This run uses the ASAP7 PDK with modified .lib files. The gates' delay, capacitance and power values were changed, so the results differ from those of the original ASAP7. The other PDK files (.lef, .gds, wire RC) are unchanged.

$ cat config.mk
export PLATFORM = asap7
export DESIGN_NAME = mmu_bus_arb
export DESIGN_NICKNAME = d
export VERILOG_FILES = /design/src/rtl/mmu_bus_arb.sv
export SDC_FILE = /design/constraint.sdc
export NUM_CORES = 1
export LEC_CHECK = 0
export ABC_AREA = 0
export BUFFER_PORTS_ARGS = -buffer_cell BUFx4_ASAP7_75t_R
export CORE_ASPECT_RATIO = 0.8
export CORE_MARGIN = 2
export CORE_UTILIZATION = 35
export CORNER = WC
export CTS_BUF_LIST = BUFx2_ASAP7_75t_R BUFx4_ASAP7_75t_R BUFx8_ASAP7_75t_R
export CTS_CLUSTER_DIAMETER = 10
export DETAILED_ROUTE_END_ITERATION = 10
export GPL_TIMING_DRIVEN = 1
export PLACE_DENSITY_LB_ADDON = 0.08
export SYNTH_ARGS = -nofsm -noshare
export SYNTH_HDL_FRONTEND = slang
export SYNTH_SLANG_ARGS = --single-unit
export WC_NLDM_LIB_FILES = /design/modified/asap7sc7p5t_AO_RVT_SS_nldm_211120.lib /design/modified/asap7sc7p5t_INVBUF_RVT_SS_nldm_220122.lib /design/modified/asap7sc7p5t_OA_RVT_SS_nldm_211120.lib /design/modified/asap7sc7p5t_SIMPLE_RVT_SS_nldm_211120.lib /design/modified/asap7sc7p5t_SEQ_RVT_SS_nldm_220123.lib
$ cat constraint.sdc
# times in ps, capacitances in fF
create_clock -name clk_i -period 380 [get_ports clk_i]
set_input_delay 38 -clock clk_i [delete_from_list [all_inputs] [get_ports clk_i]]
set_output_delay 38 -clock clk_i [all_outputs]
set_load 1 [all_outputs]
$ cat src/rtl/mmu_bus_arb.sv
// mmu_bus_arb: two-requester Wishbone classic arbiter for the PMMU (0 = table walker, 1 = CPU path).
// Optional bus-cycle watchdog is enabled with `define MMU_ARB_WATCHDOG_EN.
`timescale 1ns/1ps
module mmu_bus_arb #(
  parameter int unsigned STARVE_MAX  = 4,
  parameter int unsigned TIMEOUT_CYC = 255
) (
  input  logic        clk_i,
  input  logic        rst_n,

  input  logic        m0_cyc_i,
  input  logic        m0_stb_i,
  input  logic        m0_we_i,
  input  logic        m0_lock_i,
  input  logic [31:0] m0_adr_i,
  input  logic [31:0] m0_dat_i,
  input  logic [3:0]  m0_sel_i,
  output logic [31:0] m0_dat_o,
  output logic        m0_ack_o,
  output logic        m0_err_o,

  input  logic        m1_cyc_i,
  input  logic        m1_stb_i,
  input  logic        m1_we_i,
  input  logic [31:0] m1_adr_i,
  input  logic [31:0] m1_dat_i,
  input  logic [3:0]  m1_sel_i,
  output logic [31:0] m1_dat_o,
  output logic        m1_ack_o,
  output logic        m1_err_o,

  output logic        wb_cyc_o,
  output logic        wb_stb_o,
  output logic        wb_we_o,
  output logic [31:0] wb_adr_o,
  output logic [31:0] wb_dat_o,
  output logic [3:0]  wb_sel_o,
  input  logic [31:0] wb_dat_i,
  input  logic        wb_ack_i,
  input  logic        wb_err_i,

  output logic [1:0]  grant_o
);

  localparam int unsigned CW = $clog2(STARVE_MAX + 1);
  localparam logic [CW-1:0] STARVE_LIM = CW'(STARVE_MAX);

  if (STARVE_MAX < 1 || TIMEOUT_CYC < 1) begin : g_bad_params
    $error("mmu_bus_arb: STARVE_MAX and TIMEOUT_CYC must be at least 1");
  end

  typedef enum logic [1:0] {
    IDLE = 2'b00,
    OWN0 = 2'b01,
    OWN1 = 2'b10
  } state_t;

  state_t        state, state_nxt;
  logic [CW-1:0] starve_cnt, starve_nxt;
  logic          wdog_to;

  always_ff @(posedge clk_i) begin
    if (!rst_n) begin
      state      <= IDLE;
      starve_cnt <= '0;
    end else begin
      state      <= state_nxt;
      starve_cnt <= starve_nxt;
    end
  end

  // Walker has priority except when the CPU path has waited out STARVE_MAX walker grants.
  always_comb begin
    state_nxt  = state;
    starve_nxt = starve_cnt;
    case (state)
      IDLE: begin
        if (m0_cyc_i && m1_cyc_i) begin
          if (starve_cnt == STARVE_LIM) begin
            state_nxt  = OWN1;
            starve_nxt = '0;
          end else begin
            state_nxt  = OWN0;
            starve_nxt = starve_cnt + 1'b1;
          end
        end else if (m0_cyc_i) begin
          state_nxt = OWN0;
        end else if (m1_cyc_i) begin
          state_nxt  = OWN1;
          starve_nxt = '0;
        end
        if (!m1_cyc_i) begin
          starve_nxt = '0;
        end
      end
      OWN0: begin
        if (!m0_cyc_i && !m0_lock_i) begin
          state_nxt = IDLE;
        end
      end
      OWN1: begin
        if (!m1_cyc_i) begin
          state_nxt = IDLE;
        end
      end
      default: state_nxt = IDLE;
    endcase
    if (wdog_to) begin
      state_nxt = IDLE;
    end
  end

  // Bus mux and termination routing; err wins over a simultaneous ack.
  always_comb begin
    wb_cyc_o = 1'b0;
    wb_stb_o = 1'b0;
    wb_we_o  = 1'b0;
    wb_adr_o = '0;
    wb_dat_o = '0;
    wb_sel_o = '0;
    m0_ack_o = 1'b0;
    m0_err_o = 1'b0;
    m1_ack_o = 1'b0;
    m1_err_o = 1'b0;
    case (state)
      OWN0: begin
        wb_cyc_o = m0_cyc_i;
        wb_stb_o = m0_stb_i;
        wb_we_o  = m0_we_i;
        wb_adr_o = m0_adr_i;
        wb_dat_o = m0_dat_i;
        wb_sel_o = m0_sel_i;
        m0_ack_o = wb_ack_i & ~wb_err_i;
        m0_err_o = wb_err_i | wdog_to;
      end
      OWN1: begin
        wb_cyc_o = m1_cyc_i;
        wb_stb_o = m1_stb_i;
        wb_we_o  = m1_we_i;
        wb_adr_o = m1_adr_i;
        wb_dat_o = m1_dat_i;
        wb_sel_o = m1_sel_i;
        m1_ack_o = wb_ack_i & ~wb_err_i;
        m1_err_o = wb_err_i | wdog_to;
      end
      default: ;
    endcase
  end

  assign m0_dat_o = wb_dat_i;
  assign m1_dat_o = wb_dat_i;
  assign grant_o  = {state == OWN1, state == OWN0};

`ifdef MMU_ARB_WATCHDOG_EN
  localparam int unsigned WW = $clog2(TIMEOUT_CYC + 1);
  localparam logic [WW-1:0] WDOG_LAST = WW'(TIMEOUT_CYC - 1);

  logic [WW-1:0] wdog_cnt;
  logic          stall;

  assign stall = wb_cyc_o & wb_stb_o & ~wb_ack_i & ~wb_err_i;
  // Fires on the TIMEOUT_CYC-th consecutive unterminated strobe cycle.
  assign wdog_to = stall && (wdog_cnt == WDOG_LAST);

  always_ff @(posedge clk_i) begin
    if (!rst_n) begin
      wdog_cnt <= '0;
    end else if (state_nxt == IDLE || wb_ack_i || wb_err_i) begin
      wdog_cnt <= '0;
    end else if (stall) begin
      wdog_cnt <= wdog_cnt + 1'b1;
    end
  end
`else
  assign wdog_to = 1'b0;
`endif

endmodule

$ cat asap7_excerpts/config.mk
# Some lines of asap7/config.mk
# The design's config.mk overrides what is set with ?=.
export DONT_USE_CELLS          = *x1p*_ASAP7* *xp*_ASAP7*
export DONT_USE_CELLS          += SDF* ICG*
export PLACE_DENSITY ?= 0.60
export MIN_ROUTING_LAYER       ?= M2
export MIN_CLK_ROUTING_LAYER   ?= M4
export MAX_ROUTING_LAYER       ?= M7
$ cat asap7_excerpts/tech.lef
# Some lines of asap7/lef/asap7_tech_1x_201209.lef
LAYER M2
  TYPE ROUTING ;
  DIRECTION HORIZONTAL ;
  WIDTH 0.018 ;
  PITCH 0.045 0.036 ;
END M2
LAYER M3
  TYPE ROUTING ;
  DIRECTION VERTICAL ;
  PITCH 0.036 ;
  WIDTH 0.018 ;
END M3
LAYER M4
  TYPE ROUTING ;
  DIRECTION HORIZONTAL ;
  PITCH 0.048 ;
  WIDTH 0.024 ;
END M4
LAYER M5
  TYPE ROUTING ;
  DIRECTION VERTICAL ;
  PITCH 0.048 ;
  WIDTH 0.024 ;
END M5
LAYER M6
  TYPE ROUTING ;
  DIRECTION HORIZONTAL ;
  PITCH 0.064 ;
  WIDTH 0.032 ;
END M6
LAYER M7
  TYPE ROUTING ;
  DIRECTION VERTICAL ;
  PITCH 0.064 ;
  WIDTH 0.032 ;
  TYPE ROUTING ;
  DIRECTION VERTICAL ;
END M7
# Some lines of asap7/lef/asap7sc7p5t_28_R_1x_220121a.lef
SITE asap7sc7p5t
  CLASS CORE ;
  SIZE 0.054 BY 0.270 ;
END asap7sc7p5t
$ cat asap7_excerpts/setRC.tcl
# Some lines of asap7/setRC.tcl
# Resistance in kohm and capacitance in fF, per um of wire. Final timing uses extracted values instead.
set_layer_rc -layer M2 -resistance 4.62311E-02 -capacitance 1.84542E-01
set_layer_rc -layer M3 -resistance 3.63251E-02 -capacitance 1.53955E-01
set_layer_rc -layer M4 -resistance 2.03083E-02 -capacitance 1.89434E-01
set_layer_rc -layer M5 -resistance 1.93005E-02 -capacitance 1.71593E-01
set_layer_rc -layer M6 -resistance 1.18619E-02 -capacitance 1.76146E-01
set_layer_rc -layer M7 -resistance 1.25311E-02 -capacitance 1.47030E-01
set_wire_rc -signal -resistance 3.23151E-02 -capacitance 1.73323E-01
set_wire_rc -clock -resistance 5.13971E-02 -capacitance 1.44549E-01
$ cat asap7_excerpts/modified/cells.lib
/* modified .lib (not the original values) */
/* Excerpt of the modified library that the flow read. Cells: for some kinds of gate, the type with
   the most total area after synthesis of the first run. It also covers part of the worst setup path
   after layout of the first run. Delay tables are given for some arcs of that path, cut to the rows
   and columns near its slews and loads. Further tables are examples, with their first few index
   points only. All files have the units and conditions of the first. Other cells, attributes and
   tables are omitted. */
/* /design/modified/asap7sc7p5t_AO_RVT_SS_nldm_211120.lib (modified) */
library (asap7sc7p5t_AO_RVT_SS_nldm_211120) {
  delay_model : table_lookup;
  capacitive_load_unit (1,ff);
  leakage_power_unit : "1pW";
  time_unit : "1ps";
  voltage_unit : "1V";
  input_threshold_pct_fall : 50;
  input_threshold_pct_rise : 50;
  nom_voltage : 0.63;
  output_threshold_pct_fall : 50;
  output_threshold_pct_rise : 50;
  slew_lower_threshold_pct_fall : 10;
  slew_lower_threshold_pct_rise : 10;
  slew_upper_threshold_pct_fall : 90;
  slew_upper_threshold_pct_rise : 90;
  lu_table_template (delay_template_7x7_x1) {
    variable_1 : input_net_transition;
    variable_2 : total_output_net_capacitance;
  }
  power_lut_template (power_template_7x7_x1) {
    variable_1 : input_transition_time;
    variable_2 : total_output_net_capacitance;
  }
  cell (AO22x1_ASAP7_75t_R) {
    area : 0.13122;
    leakage_power () {
      value : 2280.28;
    }
    pin (Y) {
      direction : output;
      function : "(A1 * A2) + (B1 * B2)";
      max_capacitance : 46.08;
      timing () {
        related_pin : "A1";
        timing_sense : positive_unate;
        timing_type : combinational;
        cell_rise (delay_template_7x7_x1) {
          index_1 ("5, 10, 20");
          index_2 ("0.72, 1.44");
          values ( \
            "21.773, 25.8283", \
            "22.7419, 26.7969", \
            "24.5899, 28.6404" \
          );
        }
      }
      internal_power () {
        related_pin : "B2";
        when : "(!A1 * !A2 * B1)";
        rise_power (power_template_7x7_x1) {
          index_1 ("5, 10");
          index_2 ("0.72, 1.44, 2.88");
          values ( \
            "0.0748007, 0.0775909, 0.0800063", \
            "0.0733879, 0.0760072, 0.0784618" \
          );
        }
      }
    }
    pin (A1) {
      direction : input;
      capacitance : 0.291829;
      rise_capacitance : 0.291829;
      fall_capacitance : 0.290654;
    }
    pin (A2) {
      direction : input;
      capacitance : 0.31977;
      rise_capacitance : 0.317775;
      fall_capacitance : 0.31977;
    }
    pin (B1) {
      direction : input;
      capacitance : 0.31064;
      rise_capacitance : 0.31064;
      fall_capacitance : 0.306622;
    }
    pin (B2) {
      direction : input;
      capacitance : 0.33212;
      rise_capacitance : 0.33212;
      fall_capacitance : 0.331966;
    }
  }
}
/* /design/modified/asap7sc7p5t_INVBUF_RVT_SS_nldm_220122.lib (modified) */
library (asap7sc7p5t_INVBUF_RVT_SS_nldm_211120) {
  lu_table_template (delay_template_7x7_x1) {
    variable_1 : input_net_transition;
    variable_2 : total_output_net_capacitance;
  }
  power_lut_template (power_template_7x7_x1) {
    variable_1 : input_transition_time;
    variable_2 : total_output_net_capacitance;
  }
  cell (BUFx4_ASAP7_75t_R) {
    area : 0.10206;
    pin (Y) {
      direction : output;
      function : "A";
      max_capacitance : 184.32;
      timing () {
        related_pin : "A";
        timing_sense : positive_unate;
        timing_type : combinational;
        cell_rise (delay_template_7x7_x1) {
          index_1 ("20, 40");
          index_2 ("2.88, 5.76, 11.52");
          values ( \
            "40.4331, 46.6504, 57.3554", \
            "48.4217, 54.6005, 65.3009" \
          );
        }
      }
    }
    pin (A) {
      direction : input;
      capacitance : 0.516499;
      rise_capacitance : 0.516499;
      fall_capacitance : 0.515741;
    }
  }
  cell (BUFx6f_ASAP7_75t_R) {
    area : 0.1458;
    leakage_power () {
      value : 13521.9;
    }
    pin (Y) {
      direction : output;
      function : "A";
      max_capacitance : 184.32;
      internal_power () {
        related_pin : "A";
        rise_power (power_template_7x7_x1) {
          index_1 ("5, 10");
          index_2 ("2.88, 5.76, 11.52");
          values ( \
            "0.369803, 0.385541, 0.400254", \
            "0.365472, 0.380892, 0.395794" \
          );
        }
      }
    }
    pin (A) {
      direction : input;
      capacitance : 1.13043;
      rise_capacitance : 1.13043;
      fall_capacitance : 1.1292;
    }
  }
  cell (INVx1_ASAP7_75t_R) {
    area : 0.04374;
    leakage_power () {
      value : 1562.82;
    }
    pin (Y) {
      direction : output;
      function : "!A";
      max_capacitance : 46.08;
    }
    pin (A) {
      direction : input;
      capacitance : 0.64243;
      rise_capacitance : 0.64243;
      fall_capacitance : 0.641704;
    }
  }
  cell (INVx2_ASAP7_75t_R) {
    area : 0.05832;
    pin (Y) {
      direction : output;
      function : "!A";
      max_capacitance : 92.16;
      timing () {
        related_pin : "A";
        timing_sense : negative_unate;
        timing_type : combinational;
        cell_rise (delay_template_7x7_x1) {
          index_1 ("40, 80");
          index_2 ("1.44, 2.88, 5.76, 11.52");
          values ( \
            "20.059, 27.345, 37.9727, 57.2266", \
            "26.4992, 36.5933, 51.5584, 73.4329" \
          );
        }
      }
    }
    pin (A) {
      direction : input;
      capacitance : 1.23139;
      rise_capacitance : 1.23139;
      fall_capacitance : 1.22949;
    }
  }
}
/* /design/modified/asap7sc7p5t_OA_RVT_SS_nldm_211120.lib (modified) */
library (asap7sc7p5t_OA_RVT_SS_nldm_211120) {
  lu_table_template (delay_template_7x7_x1) {
    variable_1 : input_net_transition;
    variable_2 : total_output_net_capacitance;
  }
  cell (OA21x2_ASAP7_75t_R) {
    area : 0.10206;
    leakage_power () {
      value : 6463.81;
    }
    pin (Y) {
      direction : output;
      function : "(A1 * B) + (A2 * B)";
      max_capacitance : 92.16;
      timing () {
        related_pin : "A1";
        timing_sense : positive_unate;
        timing_type : combinational;
        cell_rise (delay_template_7x7_x1) {
          index_1 ("5, 10, 20");
          index_2 ("1.44, 2.88, 5.76");
          values ( \
            "25.9697, 30.9596, 39.6689", \
            "27.2864, 32.2832, 40.9953", \
            "30.2554, 35.2284, 43.9471" \
          );
        }
      }
    }
    pin (A1) {
      direction : input;
      capacitance : 0.569436;
      rise_capacitance : 0.564247;
      fall_capacitance : 0.569436;
    }
    pin (A2) {
      direction : input;
      capacitance : 0.602646;
      rise_capacitance : 0.602646;
      fall_capacitance : 0.601781;
    }
    pin (B) {
      direction : input;
      capacitance : 0.590085;
      rise_capacitance : 0.590085;
      fall_capacitance : 0.583357;
    }
  }
}
/* /design/modified/asap7sc7p5t_SIMPLE_RVT_SS_nldm_211120.lib (modified) */
library (asap7sc7p5t_SIMPLE_RVT_SS_nldm_211120) {
  lu_table_template (delay_template_7x7_x1) {
    variable_1 : input_net_transition;
    variable_2 : total_output_net_capacitance;
  }
  cell (AND2x6_ASAP7_75t_R) {
    area : 0.17496;
    pin (Y) {
      direction : output;
      function : "(A * B)";
      max_capacitance : 368.64;
      timing () {
        related_pin : "B";
        timing_sense : positive_unate;
        timing_type : combinational;
        cell_rise (delay_template_7x7_x1) {
          index_1 ("20, 40, 80, 160");
          index_2 ("5.76, 11.52, 23.04");
          values ( \
            "40.315, 48.0903, 61.814", \
            "47.3364, 54.9654, 68.6746", \
            "58.3746, 66.2733, 80.1093", \
            "73.4548, 81.4874, 95.351" \
          );
        }
      }
    }
    pin (A) {
      direction : input;
      capacitance : 0.990176;
      rise_capacitance : 0.990176;
      fall_capacitance : 0.970382;
    }
    pin (B) {
      direction : input;
      capacitance : 0.951126;
      rise_capacitance : 0.951126;
      fall_capacitance : 0.950906;
    }
  }
  cell (AND3x1_ASAP7_75t_R) {
    area : 0.08748;
    leakage_power () {
      value : 2608.49;
    }
    pin (Y) {
      direction : output;
      function : "(A * B * C)";
      max_capacitance : 46.08;
      timing () {
        related_pin : "C";
        timing_sense : positive_unate;
        timing_type : combinational;
        cell_rise (delay_template_7x7_x1) {
          index_1 ("40, 80");
          index_2 ("0.72, 1.44");
          values ( \
            "42.4708, 48.5405", \
            "48.7614, 55.0012" \
          );
        }
      }
    }
    pin (A) {
      direction : input;
      capacitance : 0.570615;
      rise_capacitance : 0.568928;
      fall_capacitance : 0.570615;
    }
    pin (B) {
      direction : input;
      capacitance : 0.531578;
      rise_capacitance : 0.531578;
      fall_capacitance : 0.522063;
    }
    pin (C) {
      direction : input;
      capacitance : 0.530757;
      rise_capacitance : 0.530757;
      fall_capacitance : 0.519403;
    }
  }
  cell (NAND2x1_ASAP7_75t_R) {
    area : 0.08748;
    leakage_power () {
      value : 1387.06;
    }
    pin (Y) {
      direction : output;
      function : "(!A) + (!B)";
      max_capacitance : 46.08;
      timing () {
        related_pin : "A";
        timing_sense : negative_unate;
        timing_type : combinational;
        cell_rise (delay_template_7x7_x1) {
          index_1 ("5, 10, 20");
          index_2 ("0.72, 1.44");
          values ( \
            "8.45387, 11.1345", \
            "9.38246, 12.0861", \
            "11.3804, 14.0676" \
          );
        }
      }
    }
    pin (A) {
      direction : input;
      capacitance : 0.739919;
      rise_capacitance : 0.739919;
      fall_capacitance : 0.713936;
    }
    pin (B) {
      direction : input;
      capacitance : 0.739555;
      rise_capacitance : 0.739482;
      fall_capacitance : 0.739555;
    }
  }
  cell (OR2x2_ASAP7_75t_R) {
    area : 0.08748;
    leakage_power () {
      value : 3505.99;
    }
    pin (Y) {
      direction : output;
      function : "(A) + (B)";
      max_capacitance : 92.16;
      timing () {
        related_pin : "A";
        timing_sense : positive_unate;
        timing_type : combinational;
        cell_rise (delay_template_7x7_x1) {
          index_1 ("5, 10, 20");
          index_2 ("1.44, 2.88, 5.76");
          values ( \
            "18.0232, 21.6893, 28.3246", \
            "19.3242, 22.9869, 29.643", \
            "21.7894, 25.4426, 32.0828" \
          );
        }
      }
    }
    pin (A) {
      direction : input;
      capacitance : 0.482495;
      rise_capacitance : 0.473936;
      fall_capacitance : 0.482495;
    }
    pin (B) {
      direction : input;
      capacitance : 0.496557;
      rise_capacitance : 0.496557;
      fall_capacitance : 0.495531;
    }
  }
  cell (XOR2x2_ASAP7_75t_R) {
    area : 0.16038;
    leakage_power () {
      value : 7471.77;
    }
    pin (Y) {
      direction : output;
      function : "(A * !B) + (!A * B)";
      max_capacitance : 92.16;
      timing () {
        related_pin : "A";
        timing_sense : positive_unate;
        timing_type : combinational;
        when : "!B";
        cell_rise (delay_template_7x7_x1) {
          index_1 ("5, 10");
          index_2 ("1.44, 2.88, 5.76");
          values ( \
            "34.3404, 40.6877, 51.624", \
            "35.8546, 42.1883, 53.1169" \
          );
        }
      }
    }
    pin (A) {
      direction : input;
      capacitance : 0.677804;
      rise_capacitance : 0.626806;
      fall_capacitance : 0.677804;
    }
    pin (B) {
      direction : input;
      capacitance : 0.720925;
      rise_capacitance : 0.720925;
      fall_capacitance : 0.714522;
    }
  }
}
/* /design/modified/asap7sc7p5t_SEQ_RVT_SS_nldm_220123.lib (modified) */
library (asap7sc7p5t_SEQ_RVT_SS_nldm_220123) {
  lu_table_template (delay_template_7x7) {
    variable_1 : input_net_transition;
    variable_2 : total_output_net_capacitance;
  }
  power_lut_template (passive_power_template_7x1) {
    variable_1 : input_transition_time;
  }
  cell (DFFHQNx1_ASAP7_75t_R) {
    area : 0.2916;
    leakage_power () {
      value : 7461.33;
    }
    pin (QN) {
      direction : output;
      function : "IQN";
      max_capacitance : 46.08;
    }
    pin (CLK) {
      direction : input;
      capacitance : 0.366243;
      rise_capacitance : 0.366185;
      fall_capacitance : 0.366243;
      internal_power () {
        when : "(!D * !QN)";
        fall_power (passive_power_template_7x1) {
          index_1 ("5, 10");
          values ( \
            "0.288833, 0.287487" \
          );
        }
      }
    }
    pin (D) {
      direction : input;
      capacitance : 0.430275;
      rise_capacitance : 0.430275;
      fall_capacitance : 0.425299;
    }
    ff (IQN,IQNN) {
      clocked_on : "CLK";
      next_state : "!D";
    }
  }
  cell (DFFHQNx2_ASAP7_75t_R) {
    area : 0.30618;
    pin (QN) {
      direction : output;
      function : "IQN";
      max_capacitance : 92.16;
      timing () {
        related_pin : "CLK";
        timing_sense : non_unate;
        timing_type : rising_edge;
        cell_fall (delay_template_7x7) {
          index_1 ("5, 10, 20, 40");
          index_2 ("1.44, 2.88, 5.76");
          values ( \
            "85.7852, 95.1037, 109.597", \
            "87.6693, 96.9405, 111.506", \
            "91.1376, 100.471, 114.964", \
            "97.909, 107.232, 121.721" \
          );
        }
      }
    }
    pin (CLK) {
      direction : input;
      capacitance : 0.367499;
      rise_capacitance : 0.367499;
      fall_capacitance : 0.366211;
    }
    pin (D) {
      direction : input;
      capacitance : 0.430566;
      rise_capacitance : 0.430566;
      fall_capacitance : 0.425632;
    }
    ff (IQN,IQNN) {
      clocked_on : "CLK";
      next_state : "!D";
    }
  }
}
Results with the modified .lib:
# Word-level counts from Yosys, hierarchy flattened
# Cells that the tools add are included.
[totals] ff_bits=5 latch_bits=0 ramBits=0 romBits=0 in_bits=179 out_inout_bits=141 elab_cells=40 mem_count=0
[classes] addsub=1 mul=0 div_mod_pow=0 order_cmp=0 n_eq_ne=7 n_shift=0 mux=21 bitwise_logic=2 n_reduce_logical=7
[ops] operator="one-hot mux 32 bit (2 select lines)" n=2
[ops] operator="two-way mux 2 bit" n=6
[ops] operator="two-way mux 3 bit" n=4
[ops] operator="one-hot mux 4 bit (2 select lines)" n=1
[ops] operator="one-hot mux 1 bit (2 select lines)" n=3
[ops] operator="one-hot mux 2 bit (3 select lines)" n=1
[ops] operator="two-way mux 1 bit" n=4
[ops] operator="inequality test 4 bit (second input constant)" n=1
[ops] operator="adder 3 x 1 -> 3 bit (second input constant)" n=1
[ops] operator="equality test 3 bit (second input constant)" n=1
[ops] operator="inequality test 3 x 2 -> 1 bit (second input constant)" n=1
[ops] operator="AND reduction 3 bit" n=1
[ops] operator="equality test 2 x 1 -> 1 bit (second input constant)" n=1
[ops] operator="equality test 2 bit (second input constant)" n=1
[ops] operator="logical AND 1 bit" n=2
[ops] operator="logical NOT 1 bit" n=2
[ops] operator="logical NOT 2 bit" n=1
[ops] operator="inequality test 2 x 1 -> 1 bit (second input constant)" n=1
[ops] operator="inequality test 2 bit (second input constant)" n=1
[ops] operator="AND reduction 2 bit" n=1
[ops] operator="AND 1 bit" n=1
[ops] operator="NOT 1 bit" n=1

# Longest topological paths before layout
# Gate-level depths: netlist of the first run.
[logic_depth] ltp_word=4 depth_mapped=6 mapped_depth_nobuf=3

# Worst setup path before layout of the first run
# No wires, ideal clock.
[synth_timing] kind="reg-to-output" start="register state[0]" end="output wb_cyc_o" arrival_ps=268.3 required_time_ps=342.0 path_slack_ps=73.7 path_stages_with_launch=6 n_path_buf=2 path_cell_list="DFFHQNx1 -> INVx2 -> AND2x6 -> BUFx2 -> AO22x1 -> BUFx6f"
[synth_between] elab_chain_cells=2 elab_cells_between_ends=3 cone_classes="2 x eq/ne; 1 x mux"
[synth_lines] element="start: declaration" line="58" text="state_t state, state_nxt;"
[synth_lines] element="start signal: assignment" line="67" text="state <= state_nxt;"
[synth_lines] element="equality test 2 bit / equality test 2 x 1 -> 1 bit (equally long branches)" line="125" text="case (state)"
[synth_lines] element="one-hot mux 1 bit (2 select lines) *" line="125"
[synth_lines] element="end: declaration" line="32" text="output logic wb_cyc_o,"
# Mark *: on every way between the ends. The rest lies on a longest branch, timed or not.

# Worst setup path in the final report of the first run
[layout_timing] start="register state[0]" end="output m0_ack_o"
[layout_between] elab_chain_cells=2
[layout_lines] element="equality test 2 x 1 -> 1 bit" line="125"
[layout_lines] element="two-way mux 1 bit" line="125"
[layout_lines] element="end: declaration" line="19" text="output logic m0_ack_o,"
# No other way between the ends.

# Use of the excerpt's cells after synthesis of the first run
[synth_cells_by_type] cell_type="BUFx6f" n=76 total_area_um2=11.081
[synth_cells_by_type] cell_type="AO22x1" n=57 total_area_um2=7.480
[synth_cells_by_type] cell_type="DFFHQNx1" n=5 total_area_um2=1.458
[synth_cells_by_type] cell_type="AND3x1" n=6 total_area_um2=0.525
[synth_cells_by_type] cell_type="OA21x2" n=4 total_area_um2=0.408
[synth_cells_by_type] cell_type="AND2x6" n=2 total_area_um2=0.350
[synth_cells_by_type] cell_type="NAND2x1" n=3 total_area_um2=0.262
[synth_cells_by_type] cell_type="INVx1" n=4 total_area_um2=0.175
[synth_cells_by_type] cell_type="XOR2x2" n=1 total_area_um2=0.160
[synth_cells_by_type] cell_type="OR2x2" n=1 total_area_um2=0.087
[synth_cells_by_type] cell_type="INVx2" n=1 total_area_um2=0.058
[synth_cells_by_type] cell_type="other types (13)" n=101 total_area_um2=9.069
[synth_cells_by_type] cell_type="total" n=261 total_area_um2=31.114

# Slew, load and delay along the final worst setup path of the first run
# With extracted wires. A load is pins plus wire; the timer also models wire resistance, so a delay can differ from the table's value at that load.
[layout_launch] kind="reg-to-output" launch_clk_at_ps=52.9
[layout_arcs] cell_type="DFFHQNx2" arc="CLK -> QN" edge_in_out="rise -> fall" input_wire_delay_ps=0.0 input_slew_ps=17.0 fanout=4 load_cap_fF=3.33 arc_delay_ps=101.6
[layout_arcs] cell_type="INVx2" arc="A -> Y" edge_in_out="fall -> rise" input_wire_delay_ps=0.2 input_slew_ps=50.6 fanout=4 load_cap_fF=3.91 arc_delay_ps=33.8
[layout_arcs] cell_type="AND2x6" arc="B -> Y" edge_in_out="rise -> rise" input_wire_delay_ps=0.4 input_slew_ps=42.8 fanout=37 load_cap_fF=17.55 arc_delay_ps=60.5
[layout_arcs] cell_type="AND3x1" arc="C -> Y" edge_in_out="rise -> rise" input_wire_delay_ps=1.4 input_slew_ps=58.1 fanout=1 load_cap_fF=0.74 arc_delay_ps=45.4
[layout_arcs] cell_type="BUFx4" arc="A -> Y" edge_in_out="rise -> rise" input_wire_delay_ps=0.1 input_slew_ps=21.4 fanout=1 load_cap_fF=1.45 arc_delay_ps=37.9
[layout_capture] arrival_ps=334.4 required_time_ps=342.0 path_slack_ps=7.6

Results with the modified .lib:
==> impl_metrics.json, run 1 <==
{
  "power_after_layout_mw": 0.09726,
  "initial_core_util_pct": 36.67,
  "arrival_ps": 334,
  "floorplan.core_area_sq_um": 84.86,
  "timing.critical_path.cells": "INVx2 > AND2x6 > AND3x1 > BUFx4",
  "first_global_vias": 2349,
  "cp_max_fo": 37,
  "crit_type": "reg2out",
  "setup_viol_count_final": 0,
  "cts_made_buffers": 3,
  "number_of_detailed_route_iterations_in_the_first_pass": 2,
  "postSynthAreaPerCell_sq_um": 0.1192,
  "io_pins": 320,
  "die_area_sq_um": 180.8,
  "pin_count_of_the_biggest_net_entering_global_routing": 38,
  "gp_congestion": 0.5545,
  "yosys_warnings": 1,
  "synth_top_area_share_pct": 35.61,
  "grt_pass1_wl_um": 1565,
  "static-leakage-power_nw": 1476,
  "critical_path_required_ps": 342,
  "die_h_um": 12.43,
  "remaining_antenna_violation_count": 0,
  "detail_route.wirelength.m2_um": 375,
  "vdd_drop_max_v": 0.0007290,
  "clock-root-buffer": "BUFx2_ASAP7_75t_R",
  "worst_setup_path_start_kind": "flip-flop",
  "grt_usage_pct": 7.054,
  "pwr_density_cell_nw_per_um2": 2418,
  "outcome": "completed",
  "synthDominantAreaCellType": "BUFx6f_ASAP7_75t_R",
  "crit_slowest_cell": "DFFHQNx2_ASAP7_75t_R",
  "wl_per_cell_um": 2.877,
  "synth.top_cells.by_area": "BUFx6f_ASAP7_75t_R (36%), AO22x1_ASAP7_75t_R (24%), BUFx2_ASAP7_75t_R (17%)",
  "rsz_0062_raised_after_global_routing": "yes",
  "fin_tns_setup_ps": 0,
  "layout-area-overhead-vs-synth_pct": 29.29,
  "route.m3.wl_um": 387,
  "dr_wl_m4_um": 192,
  "final_period_minus_worst_setup_slack_ps": 372.4,
  "cts_tree": "built",
  "route.vias.total": 2604,
  "hp-class": "in2reg",
  "grt_overflow_total": 0,
  "chipWidth_um": 14.54,
  "drt-initial-drc-count": 37,
  "cts_sinks": 5,
  "routed_via_density": 6.414,
  "worst_skew_pair.late_latency_ps": 53,
  "synth_seq_cells": 5,
  "num-fill-cells": 456,
  "clock_skew_ps": 2.513,
  "io_buffer_count": 223,
  "report.final.slew_viol_count": 0,
  "netlist_instances": 261,
  "post_route_cells_drive_above_1_share_pct": 77.75,
  "syn-cell-area_sq_um": 31.11,
  "rrSetupSlack_ps": 86,
  "fin_crit_sh_pct": 97.99,
  "number_of_core_rows": 30,
  "timing.fmax_ghz": 2.686,
  "max_stage_delay_ps": 102,
  "clock_path_buffers": 2,
  "antenna_cells": 0,
  "wl_um": 1168,
  "max_slew.worst_pin.slew_ps": 85.14,
  "relSlewSlack_pct": 73.39,
  "library_cells_used_by_synthesis": 24,
  "timing_hold_violations_final": 0,
  "detailed_place_hpwl_um": 954,
  "route.detailed.drc": 0,
  "clkSlewWorstSetupHoldPaths_ps": 18,
  "ys_seq_area_share_pct": 4.686,
  "htree_levels": 1,
  "cts.hold.buffers_added": 0,
  "finalNetCount": 526,
  "synthesis.nets": 440,
  "max_cap_violations": 0,
  "endpoint_kind": "primary output"
}
## what timing repair did
action	in CTS	in global routing
resized for setup	2	2
endpoints found under the setup margin	74	53
setup buffers	4	0
cloned	2	2
pin swaps	0	2
endpoints found under the hold margin	0	0
## where the power goes
part | internal [mW] | switching [mW] | total, mW
Clock | 0.00768 | 0.00439 | 0.0121
Combinational | 0.0532 | 0.0214 | 0.0760
Sequential | 0.00833 | 0.000806 | 0.00917
## worst paths after layout
check,startpoint,endpoint,depth (start not counted)
hold reg to reg,starve_cnt[2]$_SDFFE_PN0P_,starve_cnt[2]$_SDFFE_PN0P_,2
setup reg to reg,state[1]$_SDFFE_PN0P_,starve_cnt[1]$_SDFFE_PN0P_,4
hold / removal,rst_n,starve_cnt[1]$_SDFFE_PN0P_,2
setup / recovery,state[0]$_SDFFE_PN0P_,m0_ack_o,4
## stage by stage
step	cells	setup WS [ps]	utilization, %	area (sq um)	hold slack, ps
floorplan	261	73.65	-	31.11	40.05
global placement	394	34.49	45.91	38.96	76.03
detailed placement	394	33.47	45.91	38.96	76.03
CTS	404	2.178	46.99	39.88	26.44
global route	406	-6.304	47.41	40.23	24.48
finish	406	7.641	47.41	40.23	27.93
## worst max-delay path: cells and delay by family (launching register included)
| family | cells | cell delay (ps) |
|---|---|---|
| AND/OR/NAND/NOR | 2 | 106 |
| flip-flops | 1 | 102 |
| buffers and inverters | 2 | 72 |
## logic make-up (layout without fill, tap and decap cells)
logic type	after synthesis	after routing	share of synthesized area, %
xor+xnor	1	1	0.5155
compound gates	81	81	34.40
buf+inv	156	237	54.59
flops	5	5	4.686
simple gates	18	22	5.811
## area by class of cell
| type | instances | area, sq um | share of cell area, % |
|---|---|---|---|
| multi-input combinational | 104 | 13.31 | 33.09 |
| timing repair buffer | 227 | 23.07 | 57.34 |
| clock buffer | 4 | 0.2916 | 0.7249 |
| sequential | 5 | 1.487 | 3.697 |
| tap | 60 | 1.750 | 4.349 |
| inverter | 6 | 0.3208 | 0.7974 |
## metal layers
layer / vias up / part of all wire [%] / track usage [%]
M1: 968 / - / -
M2: 1142 / 32 / 12.27
M3: 267 / 33 / 10.97
M4: 181 / 16 / 5.660
M5: 44 / 17 / 5.856
M6: 2 / 1.5 / 1.279
M7: - / 0 / 0
## synth_stat cells (all sizes together)
library cell and n:
OR2 1, OA211 3, BUF 150, NAND2 3, DFFHQN 5, AO21 1, XOR2 1, OR3 1
OAI21 1, OA21 4, INV 6, AND2 4, AND3 7, AND4 2, AO22 71, OA31 1
## layout by cell type (no fill, tap or decap), types with 2 or more instances in the layout
master,instances
OA211x2_ASAP7_75t_R,3
DFFHQNx2_ASAP7_75t_R,2
OA21x2_ASAP7_75t_R,4
DFFHQNx1_ASAP7_75t_R,3
NAND2x1_ASAP7_75t_R,3
AO22x1_ASAP7_75t_R,57
AO22x2_ASAP7_75t_R,14
BUFx4_ASAP7_75t_R,223
AND2x4_ASAP7_75t_R,2
BUFx2_ASAP7_75t_R,7
AND2x6_ASAP7_75t_R,4
INVx1_ASAP7_75t_R,4
AND2x2_ASAP7_75t_R,2
AND3x1_ASAP7_75t_R,6
## state kept, by name, summed over array words and instances, names as in the netlist
signal and cells:
starve_cnt 3, state 2
Power figures use the tool's default switching activity.
==> inputs of run 2 (changes only) <==
Settings changed: BUFFER_PORTS_ARGS -buffer_cell BUFx4_ASAP7_75t_R to not set, CORE_UTILIZATION 35 to 45, DONT_BUFFER_PORTS set to 1, REMOVE_ABC_BUFFERS set to 1.
Results with the modified .lib:
==> run 2 against run 1 <==
  * Worst hold slack got worse by 21 ps
  * Count of clock-buffer cells in the layout is the same
  * Via count shrank 32%
  * Critical endpoint unchanged
  * Largest power group unchanged
==> impl_metrics.json, run 2 (same netlist as run 1, synthesis figures left out) <==
{
  "layout-area-overhead-vs-synth_pct": -46.77,
  "crit_slowest_cell": "DFFHQNx1_ASAP7_75t_R",
  "worstHoldStart": "rst_n",
  "rrSetupSlack_ps": 97,
  "antenna_cells": 0,
  "mostFrequentLayoutCell": "AO22x1_ASAP7_75t_R",
  "clock_path_buffers": 2,
  "chipWidth_um": 13.30,
  "most-common-layout-cells": "AO22x1_ASAP7_75t_R (57), AO22x2_ASAP7_75t_R (14), BUFx2_ASAP7_75t_R (8), AND3x1_ASAP7_75t_R (6)",
  "max_stage_delay_ps": 107,
  "post_route_cells_drive_above_1_share_pct": 34.45,
  "final.setup.worst_slack_ps": 2.417,
  "timing_hold_violations_final": 0,
  "static-leakage-power_nw": 304.6,
  "first_global_vias": 1800,
  "number_of_core_rows": 26,
  "cts_sinks": 5,
  "power_frac_clock_pct": 27.6,
  "max_slew.worst_pin.slew_ps": 126.5,
  "wl_per_cell_um": 6.719,
  "die_h_um": 11.44,
  "io_pins": 320,
  "remaining_antenna_violation_count": 0,
  "route.detailed.drc": 0,
  "critical_path_cell_count": 3,
  "critical_path_required_ps": 342,
  "route.vias.total": 1771,
  "gp_congestion": 0.5784,
  "worst_skew_pair.late_latency_ps": 54,
  "power.share.combinational_pct": 51.8,
  "vdd_drop_max_v": 0.0006343,
  "htree_levels": 1,
  "hp-class": "in2reg",
  "worst_hold_path.num_cells": 1,
  "power_switching_share_pct": 41.41,
  "timing.critical_path.buf_inv": 1,
  "die_area_sq_um": 152.1,
  "worstHoldEndpoint": "state[0]$_SDFFE_PN0P_",
  "routed_via_density": 10.36,
  "report.final.slew_viol_count": 0,
  "intPower_mw": 0.02591,
  "clkSlewWorstSetupHoldPaths_ps": 18,
  "grt_overflow_total": 0,
  "grt_usage_pct": 8.229,
  "number_of_detailed_route_iterations_in_the_first_pass": 2,
  "final_period_minus_worst_setup_slack_ps": 377.6,
  "dpl_worst_slack_ps": 68.59,
  "largest_register_ff_count": 3,
  "r2r-start": "state[1]$_SDFFE_PN0P_",
  "worstRegToRegCells": 4,
  "setup_viol_count_final": 0,
  "arrival_ps": 340,
  "p_sw_mw": 0.01853,
  "floorplan.core_area_sq_um": 64.82,
  "largestRegisters": "starve_cnt (3), state (2)",
  "num-fill-cells": 299,
  "relSlewSlack_pct": 60.47,
  "grt_pass1_wl_um": 1485,
  "drt-initial-drc-count": 36,
  "final-instance-count-excl-fill": 171,
  "cts_tree": "built",
  "worst_setup_path_start_kind": "flip-flop",
  "largest_register": "starve_cnt",
  "fin_crit_sh_pct": 99.36,
  "max_cap_violations": 0,
  "cts_made_buffers": 3,
  "crit-reg2reg-capture": "starve_cnt[1]$_SDFFE_PN0P_",
  "placed_cells": 163,
  "clock-root-buffer": "BUFx2_ASAP7_75t_R",
  "rsz_0062_raised_after_global_routing": "yes",
  "finalNetCount": 299,
  "outcome": "completed",
  "detailed_place_hpwl_um": 1013,
  "pwr_density_cell_nw_per_um2": 2701,
  "crit_type": "reg2out",
  "endpoint_kind": "primary output",
  "clock_skew_ps": 2.275,
  "timing.critical_path.cells": "INVx2 > AND2x6 > AND3x1",
  "cp_max_fo": 73,
  "power.share.sequential_pct": 20.6,
  "wl_um": 1149,
  "path_delay_family": "simple AND/OR/NAND/NOR gates",
  "initial_core_util_pct": 48.00,
  "io_buffer_count": 0,
  "pin_count_of_the_biggest_net_entering_global_routing": 74,
  "timing.fmax_ghz": 2.648
}
-- run 2: how the worst max path moves through the flow --
stage,start,end,slack [ps]
after global placement,state[1]$_SDFFE_PN0P_,m1_ack_o,75
final,state[0]$_SDFFE_PN0P_,m0_ack_o,2
after detailed placement,state[1]$_SDFFE_PN0P_,m1_ack_o,69
after CTS,state[1]$_SDFFE_PN0P_,m1_ack_o,7
after floorplan,state[1]$_SDFFE_PN0P_,m1_ack_o,90
after global routing,state[0]$_SDFFE_PN0P_,m0_ack_o,-6
-- run 2: repair_timing --
item,in CTS,in global routing
setup endpoints to repair,0,7
hold buffers,1,0
gates resized for setup,0,1
hold endpoints to repair,3,0
setup buffers,0,3
-- run 2: per-layer routing --
metal	global-route usage, %	up-vias	routed length, um
M1	-	510	-
M2	10.78	706	282
M3	8.779	308	257
M4	12.82	187	319
M5	7.549	48	215
M6	5.270	12	73
M7	0	-	1
-- run 2: worst reg2reg max path: cells and delay by family, from the launching register on --
kind	cells	stage delay, ps
DFF	1	102
buffers and inverters	1	45
and+or+nand+nor	2	92
AOI/OAI and AO/OA	1	27
-- run 2: layout make-up --
cell class,instances,area (sq um),share of cell area [%]
Inverter,6,0.3208,1.937
Sequential cell,5,1.473,8.891
Tap cell,52,1.516,9.155
Multi-Input combinational cell,100,12.67,76.50
Timing Repair Buffer,4,0.2916,1.761
Clock buffer,4,0.2916,1.761
-- run 2: metrics by stage --
stage	setup TNS [ps]	hold slack (ps)	power, mW	area, sq um	util [%]
CTS	0	5.661	0.04546	16.33	25.19
global placement	0	41.82	0.03280	15.97	24.63
detailed placement	0	41.11	0.03282	15.97	24.63
finish	0	7.224	0.04474	16.56	25.55
global route	-6.276	3.017	0.04778	16.56	25.55
floorplan	0	40.05	0.02851	14.45	-
-- run 2: power by group through the flow --
stage,combinational (mW),clock (mW),sequential [mW]
floorplan,0.0192,0,0.00935
global placement,0.0233,0,0.00945
detailed placement,0.0233,0,0.00948
CTS,0.0235,0.0127,0.00926
global route,0.0251,0.0135,0.00922
finish,0.0232,0.0123,0.00920
==> inputs of run 3 (changes only) <==
Settings changed: ABC_AREA 0 to 1, SLEW_MARGIN set to 20.
Clock period 380 ps to 350 ps, I/O delays scaled along.
Results with the modified .lib:
==> run 3 against run 2 <==
  * Die area up 4.9%
  * Design area is 23% higher
  * Setup slack improved by 9.8 ps
  * Non-clock buffer count increased by 14
  * Sequential power increased by 7.3%
  * Largest cell class unchanged
  * Critical path depth increased by 2
==> impl_metrics.json, run 3 <==
{
  "largest_register_ff_count": 3,
  "post_route_cells_drive_above_1_share_pct": 64.63,
  "die_h_um": 11.71,
  "synthDominantAreaCellType": "BUFx6f_ASAP7_75t_R",
  "report.final.slew_viol_count": 0,
  "arrival_ps": 303,
  "number_of_core_rows": 27,
  "critical_path_cell_count": 5,
  "endpoint_kind": "primary output",
  "die_area_sq_um": 159.6,
  "crit_type": "reg2out",
  "syn-cell-area_sq_um": 33.40,
  "cp_max_fo": 38,
  "grt_usage_pct": 7.838,
  "final_period_minus_worst_setup_slack_ps": 337.8,
  "detailed_place_hpwl_um": 1021,
  "path_delay_family": "buffers and inverters",
  "final-instance-count-excl-fill": 201,
  "io_pins": 320,
  "clock_skew_ps": 2.663,
  "setup_viol_count_final": 0,
  "worst_setup_path_startpoint": "state[0]$_SDFFE_PN0P_",
  "vdd_drop_max_v": 0.0005869,
  "routed_via_density": 9.423,
  "library_cells_used_by_synthesis": 19,
  "placed_cells": 184,
  "dpl_worst_slack_ps": 22.60,
  "route.detailed.drc": 0,
  "chipWidth_um": 13.63,
  "pwr_density_cell_nw_per_um2": 3464,
  "synth.most_common_cell": "BUFx6f_ASAP7_75t_R",
  "final_core_util_pct": 29.25,
  "wl_um": 1167,
  "rrSetupSlack_ps": 43,
  "initial_core_util_pct": 47.94,
  "synth-main-ff-cell": "DFFHQNx1_ASAP7_75t_R",
  "p_sw_mw": 0.03060,
  "power_frac_clock_pct": 19.2,
  "clock_path_buffers": 2,
  "fin_tns_setup_ps": 0,
  "max_stage_delay_ps": 80,
  "crit-reg2reg-capture": "state[0]$_SDFFE_PN0P_",
  "gp_congestion": 0.5671,
  "layout-area-overhead-vs-synth_pct": -38.98,
  "synth_top_cells_by_count": "BUFx6f_ASAP7_75t_R (79), BUFx2_ASAP7_75t_R (68), AO22x2_ASAP7_75t_R (67), NAND2x1_ASAP7_75t_R (15), INVx1_ASAP7_75t_R (10)",
  "route.vias.total": 1894,
  "r2r-start": "state[1]$_SDFFE_PN0P_",
  "ys_seq_area_share_pct": 4.365,
  "wl_per_cell_um": 5.806,
  "remaining_antenna_violation_count": 0,
  "timing_hold_violations_final": 0,
  "intPower_mw": 0.03953,
  "synth_top_area_share_pct": 34.48,
  "antenna_cells": 0,
  "clock-root-buffer": "BUFx2_ASAP7_75t_R",
  "hp-class": "in2reg",
  "grt_overflow_total": 0,
  "power.share.combinational_pct": 66.8,
  "crit_end": "wb_dat_o[7]",
  "io_buffer_count": 0,
  "cts_sinks": 5,
  "clkSlewWorstSetupHoldPaths_ps": 19,
  "static-leakage-power_nw": 482.5,
  "critical_path_required_ps": 315,
  "fin_crit_sh_pct": 96.50,
  "async_reset_ff_share_pct": 0,
  "crit_slowest_cell": "DFFHQNx1_ASAP7_75t_R",
  "most-common-layout-cells": "AO22x2_ASAP7_75t_R (67), NAND2x1_ASAP7_75t_R (15), BUFx2_ASAP7_75t_R (13), INVx1_ASAP7_75t_R (10)",
  "worst_setup_path_start_kind": "flip-flop",
  "postLayoutCellArea_sq_um": 20.38,
  "yosys_warnings": 1,
  "max_cap_violations": 0,
  "floorplan.core_area_sq_um": 69.68,
  "final.setup.worst_slack_ps": 12.24,
  "power_after_layout_mw": 0.07061,
  "finalNetCount": 327,
  "mostFrequentLayoutCell": "AO22x2_ASAP7_75t_R",
  "relSlewSlack_pct": 65.51,
  "first_global_vias": 1905,
  "timing.critical_path.buf_inv": 3,
  "timing.critical_path.cells": "BUFx3 > INVx5 > NOR2x2 > BUFx12f > AO22x2",
  "synth_seq_cells": 5,
  "rsz_0062_raised_after_global_routing": "no",
  "netlist_instances": 273,
  "grt_pass1_wl_um": 1477,
  "largestRegisters": "starve_cnt (3), state (2)",
  "htree_levels": 1,
  "fin_hold_ws_ps": 3.541,
  "drt-initial-drc-count": 45,
  "synth.top_cells.by_area": "BUFx6f_ASAP7_75t_R (34%), AO22x2_ASAP7_75t_R (29%), BUFx2_ASAP7_75t_R (15%)",
  "power.share.sequential_pct": 14.0,
  "outcome": "completed",
  "detailed_place.area_sq_um": 18.63,
  "worstHoldStart": "m1_cyc_i",
  "max_slew.worst_pin.slew_ps": 110.4,
  "power_switching_share_pct": 43.34,
  "worst_skew_pair.late_latency_ps": 54,
  "pin_count_of_the_biggest_net_entering_global_routing": 39,
  "cts_tree": "built",
  "cts_made_buffers": 3,
  "number_of_detailed_route_iterations_in_the_first_pass": 4,
  "largest_register": "starve_cnt",
  "worstRegToRegCells": 7,
  "timing.fmax_ghz": 2.961,
  "postSynthAreaPerCell_sq_um": 0.1224
}
run 3: cell count changes in the layout (fill, tap and decap cells not counted), sizes merged, moves of 5 or more:
cell and delta:
AND3 -5, AOI21 +5, NOR2 +5, INV +6
NAND2 +12, BUF +14
run 3: worst min-delay path by stage:
stage	cells past startpoint	slack (ps)	endpoint
after floorplan	2	33	starve_cnt[2]$_SDFFE_PN0P_
after global placement	2	34	starve_cnt[2]$_SDFFE_PN0P_
after detailed placement	2	34	starve_cnt[2]$_SDFFE_PN0P_
after CTS	4	0.07	state[0]$_SDFFE_PN0P_
after global routing	4	2	state[1]$_SDFFE_PN0P_
final	4	4	state[1]$_SDFFE_PN0P_
run 3: power by group through the flow:
stage | clock [mW] | combinational (mW) | sequential, mW
final | 0.0135 | 0.0472 | 0.00987
after global routing | 0.0148 | 0.0502 | 0.00988
after CTS | 0.0139 | 0.0481 | 0.00985
after detailed placement | 0 | 0.0423 | 0.0105
after global placement | 0 | 0.0424 | 0.0105
after floorplan | 0 | 0.0345 | 0.0109
run 3: kinds of logic (layout without fill, tap and decap cells):
group | Yosys count | in the layout | synth area share (%)
AO/OA/AOI/OAI | 80 | 80 | 33.92
buffers and inverters | 161 | 34 | 52.73
AND/OR/NAND/NOR | 27 | 28 | 8.992
flip-flops | 5 | 5 | 4.365
run 3: layer usage:
metal	wire length (um)	GRT usage [%]	up-vias
M7	0	0	-
M4	328	11.98	185
M5	202	5.991	60
M2	288	10.72	776
M3	276	9.039	306
M1	-	-	565
M6	71	5.037	2
run 3: worst reg2reg max path, stage delays in order (launching register included):
cell and delay (ps):
DFFHQNx1_ASAP7_75t_R 90, BUFx2_ASAP7_75t_R 51, BUFx2_ASAP7_75t_R 42, NAND2x1_ASAP7_75t_R 25, INVx1_ASAP7_75t_R 37, NAND3x1_ASAP7_75t_R 19, BUFx2_ASAP7_75t_R 29, AOI21x1_ASAP7_75t_R 9
run 3: final cells by class:
class                   instances  area [sq um]
fillers                       325         49.30
multi-input cells             108         14.42
repair buffers                 18         2.027
well taps                      54         1.575
flip-flops and latches          5         1.458
inverters                      12        0.6124
clock buffers                   4        0.2916
run 3: what timing repair did:
item	4_1_cts	5_1_grt
setup endpoints to repair	65	0
hold endpoints to repair	5	1
setup buffers	5	0
resized for setup	8	0
hold buffers	5	1
